$ cat src/rtl/pipe_stage_elastic_if.sv
// Handshake bundle for one elastic pipeline boundary: the upstream
// valid/ready/data triple, the downstream triple, the flush request and
// the occupancy readout.  The slave view belongs to the stage itself;
// the master view belongs to whatever surrounds it.
interface pipe_stage_elastic_if #(
    parameter int DW = 32
);
    logic          flush;
    logic          in_valid;
    logic          in_ready;
    logic [DW-1:0] in_data;
    logic          out_valid;
    logic          out_ready;
    logic [DW-1:0] out_data;
    logic [1:0]    count;

    modport master (
        output flush, in_valid, in_data, out_ready,
        input  in_ready, out_valid, out_data, count
    );

    modport slave (
        input  flush, in_valid, in_data, out_ready,
        output in_ready, out_valid, out_data, count
    );
endinterface

$ cat src/rtl/pipe_stage_elastic.sv
// Elastic pipeline register with a 2-entry skid buffer.
// The main register always drives out_data; the skid register only
// catches the one beat that can arrive while main is blocked downstream.
// in_ready and out_valid are registered together with the state, so
// there is no combinational path from out_ready back to in_ready.
module pipe_stage_elastic #(
    parameter int DW           = 32,
    parameter bit CLR_ON_FLUSH = 1'b1
) (
    input logic                 clk,
    input logic                 rst,
    pipe_stage_elastic_if.slave bus
);

    // The state value doubles as the occupancy count.
    typedef enum logic [1:0] {
        EMPTY = 2'd0,
        ONE   = 2'd1,
        FULL  = 2'd2
    } state_t;

    state_t        state;
    logic [DW-1:0] main_data;
    logic [DW-1:0] skid_data;
    logic          can_accept;
    logic          has_data;
    logic          push;
    logic          pop;

    assign push = bus.in_valid & can_accept;
    assign pop  = has_data & bus.out_ready;

    assign bus.in_ready  = can_accept;
    assign bus.out_valid = has_data;
    assign bus.out_data  = main_data;
    assign bus.count     = state;

    // Occupancy FSM with registered handshake flags; reset beats flush beats normal moves.
    always_ff @(posedge clk) begin
        if (rst) begin
            state      <= EMPTY;
            can_accept <= 1'b1;
            has_data   <= 1'b0;
            main_data  <= '0;
            skid_data  <= '0;
        end else if (bus.flush) begin
            state      <= EMPTY;
            can_accept <= 1'b1;
            has_data   <= 1'b0;
            if (CLR_ON_FLUSH) begin
                main_data <= '0;
                skid_data <= '0;
            end
        end else begin
            case (state)
                EMPTY: begin
                    if (push) begin
                        main_data <= bus.in_data;
                        state     <= ONE;
                        has_data  <= 1'b1;
                    end
                end
                ONE: begin
                    if (push && pop) begin
                        main_data <= bus.in_data;
                    end else if (push) begin
                        skid_data  <= bus.in_data;
                        state      <= FULL;
                        can_accept <= 1'b0;
                    end else if (pop) begin
                        state    <= EMPTY;
                        has_data <= 1'b0;
                    end
                end
                FULL: begin
                    if (pop) begin
                        main_data  <= skid_data;
                        state      <= ONE;
                        can_accept <= 1'b1;
                    end
                end
                default: begin
                    state      <= EMPTY;
                    can_accept <= 1'b1;
                    has_data   <= 1'b0;
                end
            endcase
        end
    end

endmodule

$ cat src/flat_wrapper.sv
// flat-port wrapper written by rule: the top's interface ports become plain ports
module pipe_stage_elastic_flat 
#(
    parameter int DW           = 32,
    parameter bit CLR_ON_FLUSH = 1'b1
)
  (clk, rst, bus_flush, bus_in_valid, bus_in_data, bus_out_ready, bus_in_ready, bus_out_valid, bus_out_data, bus_count);
  pipe_stage_elastic_if #(.DW(DW)) bus_i ();
  input logic clk;
  input logic rst;
  input wire logic [$bits(bus_i.flush)-1:0] bus_flush;
  input wire logic [$bits(bus_i.in_valid)-1:0] bus_in_valid;
  input wire logic [$bits(bus_i.in_data)-1:0] bus_in_data;
  input wire logic [$bits(bus_i.out_ready)-1:0] bus_out_ready;
  output wire logic [$bits(bus_i.in_ready)-1:0] bus_in_ready;
  output wire logic [$bits(bus_i.out_valid)-1:0] bus_out_valid;
  output wire logic [$bits(bus_i.out_data)-1:0] bus_out_data;
  output wire logic [$bits(bus_i.count)-1:0] bus_count;
  assign bus_i.flush = bus_flush;
  assign bus_i.in_valid = bus_in_valid;
  assign bus_i.in_data = bus_in_data;
  assign bus_i.out_ready = bus_out_ready;
  assign bus_in_ready = bus_i.in_ready;
  assign bus_out_valid = bus_i.out_valid;
  assign bus_out_data = bus_i.out_data;
  assign bus_count = bus_i.count;
  pipe_stage_elastic #(.DW(DW), .CLR_ON_FLUSH(CLR_ON_FLUSH)) u_core (.clk(clk), .rst(rst), .bus(bus_i));
endmodule
$ cat config.mk
export PLATFORM = asap7
export DESIGN_NAME = pipe_stage_elastic_flat
export DESIGN_NICKNAME = d
export VERILOG_FILES = /design/src/rtl/pipe_stage_elastic_if.sv /design/src/rtl/pipe_stage_elastic.sv /design/src/flat_wrapper.sv
export SDC_FILE = /design/constraint.sdc
export NUM_CORES = 1
export LEC_CHECK = 0
export BUFFER_PORTS_ARGS = -buffer_cell BUFx2_ASAP7_75t_R
export CORE_MARGIN = 1.5
export CORE_UTILIZATION = 60
export CORNER = BC
export CTS_CLUSTER_DIAMETER = 30
export DETAILED_ROUTE_END_ITERATION = 10
export GPL_TIMING_DRIVEN = 0
export PLACE_DENSITY = 0.89
export SYNTH_ARGS = -nofsm -noshare
export SYNTH_HDL_FRONTEND = slang
export SYNTH_SLANG_ARGS = --single-unit
export TNS_END_PERCENT = 10
$ cat constraint.sdc
# times in ps, capacitances in fF
create_clock -name clk -period 320 [get_ports clk]
set_input_delay 48 -clock clk [delete_from_list [all_inputs] [get_ports clk]]
set_output_delay 48 -clock clk [all_outputs]
set_load 0.5 [all_outputs]
== After elaboration in Yosys (flattened, before gate mapping) ==
Index checks and enable logic that the tools add are counted.

* Bits in read-only memories: 0
* Memories: 0
* Logic and storage cells: 48
* Flip-flop bits (word level): 68
* Latch bits: 0
* RAM bits: 0

* Add/sub/neg operators: 0
* Div/mod/pow operators: 0
* Shift operators: 0
* Muxes and demuxes: 19
* Equality and inequality tests: 10
* $mul: 0
* Bitwise gates (word level): 5
* $lt $le $gt $ge: 0
* Reductions and logical operators: 9

{| class="wikitable"
|+ Operators by type and width
! operator !! count
|-
| 32-bit 2-to-1 mux || 3
|-
| 32-bit case mux with 3 select lines || 1
|-
| 4-bit AND reduction || 3
|-
| 2-bit 2-to-1 mux || 5
|-
| 2-bit by 1-bit != test with 1-bit output, second input constant || 5
|-
| 1-bit 2-to-1 mux || 7
|-
| 1-bit case mux with 3 select lines || 2
|-
| 2-bit case mux with 3 select lines || 1
|-
| 5-bit AND reduction || 1
|-
| 2-bit != test, second input constant || 2
|-
| 3-bit by 1-bit != test with 1-bit output, second input constant || 1
|-
| 1-bit NOT || 3
|-
| 3-bit AND reduction || 1
|-
| 3-bit nonzero test || 1
|-
| 1-bit AND || 2
|-
| 2-bit by 1-bit == test with 1-bit output, second input constant || 1
|-
| 2-bit == test, second input constant || 1
|-
| 2-bit zero test || 1
|-
| 2-bit OR reduction || 1
|-
| 1-bit logical AND || 1
|}

== Longest topological paths before layout ==
* Word-level depth: 5
* Depth in mapped cells: 6
* Mapped depth without buffers: 4

== Worst setup path before layout ==
No wires, ideal clock.

* Path type: register -> register
* From: reg u_core.state[1], in the netlist u_core.bus.count[1]
* To: reg u_core.main_data[0], in the netlist u_core.bus.out_data[0]
* Cell stages (with the launch flop): 7
* Library setup time: 15.0 ps
* Data required time: 305.0 ps
* Data arrival time: 152.8 ps
* Clock period less this slack: 167.8 ps
* Setup slack: 152.2 ps
* Path through: DFFHQNx1 INVx1 OR5x1 BUFx6f NAND3x2 BUFx6f AO21x2

* Longest elaborated chain between the ends: 3

{| class="wikitable"
|+ RTL lines
! element !! line !! source
|-
| from (decl) || pipe_stage_elastic.sv:22 || <nowiki>state_t state;</nowiki>
|-
| from (signal assigned) || pipe_stage_elastic.sv:41 || <nowiki>state <= EMPTY;</nowiki>
|-
| from (signal assigned) || pipe_stage_elastic.sv:47 || <nowiki>state <= EMPTY;</nowiki>
|-
| from (signal assigned) || pipe_stage_elastic.sv:59 || <nowiki>state <= ONE;</nowiki>
|-
| 2-bit by 1-bit == test with 1-bit output (tied with other cells) || pipe_stage_elastic.sv:55 || <nowiki>case (state)</nowiki>
|-
| 2-bit by 1-bit != test with 1-bit output (no source line) or 3-bit nonzero test (tied branches) || -- ||
|-
| 4-bit AND reduction (no source line) || -- ||
|-
| to (signal assigned) || pipe_stage_elastic.sv:58 || <nowiki>main_data <= bus.in_data;</nowiki>
|-
| to (signal assigned) || pipe_stage_elastic.sv:65 || <nowiki>main_data <= bus.in_data;</nowiki>
|-
| to (signal assigned) || pipe_stage_elastic.sv:77 || <nowiki>main_data <= skid_data;</nowiki>
|-
| to (decl) || pipe_stage_elastic.sv:23 || <nowiki>logic [DW-1:0] main_data;</nowiki>
|}

Several ways; a longest one is shown, not always the timed one.
A chain may end at the register's enable or synchronous reset.

== Worst setup path after layout ==
* From: reg u_core.state[1], in the netlist u_core.bus.count[1]
* To: out bus_count[1]

{| class="wikitable"
|+ RTL lines
! element !! line !! source
|-
| to (decl) || flat_wrapper.sv:18 || <nowiki>output wire logic [$bits(bus_i.count)-1:0] bus_count;</nowiki>
|}

No word-level cell between the ends.

==> run_results.csv <==
group,metric,value,unit
outcome,status,"complete, no violations",
placement,routabilityCongestion,0.564,
synthesis,async_flop_share,0,
sta,max_freq,4600,MHz
synthesis,yosys_most_used_dff,"DFFHQNx1",
sta,period_share,0.680,
worst_setup_path,crit_start,"u_core.bus.count[1]",
synthesis,synth_cell_types,27,
die,dieArea,152,um2
worst_setup_path,path_class,"reg -> out",
clock_tree,clkSinkCount,68,
pwr,total_power,650,uW
worst_setup_path,crit_required,272,ps
sta,max_slew_margin,0.860,
die,row_count,34,
die,io_pins,73,
drt,drt_wl_total,1140,um
worst_setup_path,max_stage_delay,48,ps
clock_tree,cts_setup_buffers,0,
synthesis,ys_top_cells_by_area,"DFFHQNx1 (38%), OA211x2 (15%), AO21x1 (6.6%)",
global_routing,grt_pass1_wl,1840,um
drt,drt_iter0_drc,190,
clock_tree,cts_resized,0,
flow_run,cap_viol_max_count,0,
sta,rsz0062_at_grt,"false",
sta,fin_skew,5.39,ps
layout,n_antenna_cell,0,
drt,drtAntennaViolNets,0,
worst_setup_path,rr_endpoint,"u_core.bus.out_data[7]",
die,initial_core_util,0.611,
synthesis,synth.largest_area_cell,"DFFHQNx1",
die,core-area,85.3,um2
pwr,power_density,10700,nW/um2
sta,tightest_slew,44.8,ps
sta,setup_viol,0,
layout,nets,550,
placement,io_buffers,72,
pwr,power_leakage,41.5,nW
drt,viasPerCell,7.14,
clock_tree,clk_pin_slew_worst_paths,23,ps
global_routing,grtUsageTotal,0.0922,
synthesis,yosysSeqAreaShare,0.381,
synthesis,synth_top_area_frac,0.381,
synthesis,syn_area,52.1,um2
global_routing,grt_pass1_vias,3951,
clock_tree,cts_buffers,9,
worst_setup_path,worst_setup_path_start_kind,"flop",
worst_setup_path,r2r_start,"u_core.bus.count[1]",
layout,drive_gt1_frac,0.524,
synthesis,synth_nets,467,
worst_setup_path,cp_slowest_cell,"DFFHQNx1",
synthesis,synth-seq-cells,68,
clock_tree,root_buffer,"BUFx2",
clock_tree,cts_tree,"done",
clock_tree,htree_levels,3,
die,die_x,12.3,um
clock_tree,clk_latency,47,ps
drt,post_drt_wl_per_cell,1.95,um
global_routing,grt_max_degree,11,
pwr,ir_worst_vdd,2.91,mV
placement,dp_hpwl,837,um
drt,drcViolationCount,0,
placement,dp_cells,570,
die,die_h,12.3,um
worst_setup_path,rr_worst_depth,6,
worst_setup_path,rrSetupSlack,136,ps
synthesis,synthCells,430,
clock_tree,cts_hold_buf,0,
synthesis,yosysMostFrequentCell,"DFFHQNx1",
sta,fin_crit,218,ps
clock_tree,ctsLongestPathBuffers,2,
sta,fin_setup_tns,0,ps
layout,instances_no_fill,585,
layout,finish.utilization,0.713,
layout,synthToLayoutAreaGrowth,16.8,%
worst_setup_path,endpoint,"bus_count[1]",
hold_path,hold_path_class,"in -> reg",
worst_setup_path,end_kind,"output pin",
synthesis,synth.avg_cell_area,0.121,um2
worst_setup_path,path_cells,"INVx1, BUFx3, BUFx4f, BUFx2",
drt,vias,4177,
global_routing,grt.overflow.total,0,
synthesis,synth_common_cells,"DFFHQNx1 (68), INVx1 (66), OA211x2 (65)",
worst_setup_path,cp.arrival,170,ps
drt,first_pass_iters,4,
sta,hold_viol,0,
synthesis,yosys_warnings,1,
sta,slew_viol_final,0,
sta,whs,20.2,ps
worst_setup_path,path_max_fanout,10,
==> report_power, final <==
group / internal, mW / switching [mW]
logic: 0.0530 / 0.0493
clock network: 0.102 / 0.112
registers: 0.331 / 0.00345
total: 0.486 / 0.165
==> stage by stage <==
step	setup slack, ps	instance area, um2
6_report	102	60.8
5_1_grt	97.1	60.8
4_1_cts	104	60.8
3_5_place_dp	125	59.3
3_3_place_gp	126	59.3
2_1_floorplan	152	52.1
==> layout by cell type (no fill, tap or decap), types with 2 or more instances in the layout <==
cell / count
INVx1: 66
AO32x1: 2
OR3x1: 32
BUFx3: 12
AO21x2: 30
NAND2x1: 2
OA211x2: 65
BUFx12: 2
AND4x1: 32
BUFx6f: 5
INVx2: 2
AO21x1: 39
BUFx4f: 6
DFFHQNx1: 68
AND2x2: 34
OR4x2: 2
INVx3: 2
BUFx2: 106
==> cells by family after synthesis <==
family | share of synthesized area
buf+inv | 0.136
flops | 0.381
simple gates | 0.197
compound gates | 0.286
==> routing by layer <==
metal / routed length, um / part of all wire / vias to the layer above / track usage
M6: 0 / 0 / 0 / 0
M5: 43 / 0.038 / 0 / 0.0295
M3: 540 / 0.47 / 302 / 0.185
M2: 420 / 0.37 / 2168 / 0.205
M4: 134 / 0.12 / 45 / 0.0300
M1: - / - / 1662 / -
M7: 0 / 0 / - / 0
==> state kept, by name, summed over array words and instances, names as in the netlist <==
name and cells:
u_core.bus.count 2, u_core.bus.in_ready 1, u_core.bus.out_data 32, u_core.bus.out_valid 1
u_core.skid_data 32
==> worst min-delay path by stage <==
| stage | from | endpoint | cells after the start | slack, ps |
|---|---|---|---|---|
| after floorplan | u_core.skid_data[0] | u_core.skid_data[0] | 2 | 50 |
| after global placement | u_core.skid_data[25] | u_core.skid_data[25] | 2 | 51 |
| after detailed placement | u_core.skid_data[15] | u_core.skid_data[15] | 2 | 51 |
| after CTS | rst | u_core.bus.count[0] | 3 | 20 |
| after global routing | rst | u_core.bus.count[0] | 3 | 20 |
| final | rst | u_core.bus.count[0] | 3 | 20 |
==> final cells by class <==
class / count / area (um2)
multi-input cells: 248 / 25.2
fillers: 478 / 24.5
flip-flops and latches: 68 / 19.8
repair buffers: 72 / 5.25
plain buffers: 44 / 3.92
inverters: 70 / 3.15
well taps: 68 / 1.98
clock buffers: 15 / 1.50
==> worst max-delay path, delay by kind of cell (launching register included) <==
kind                   cells  cell delay [ps]
buffers and inverters      4               75
flip-flops                 1               48
(Power assumes the default switching activity.)
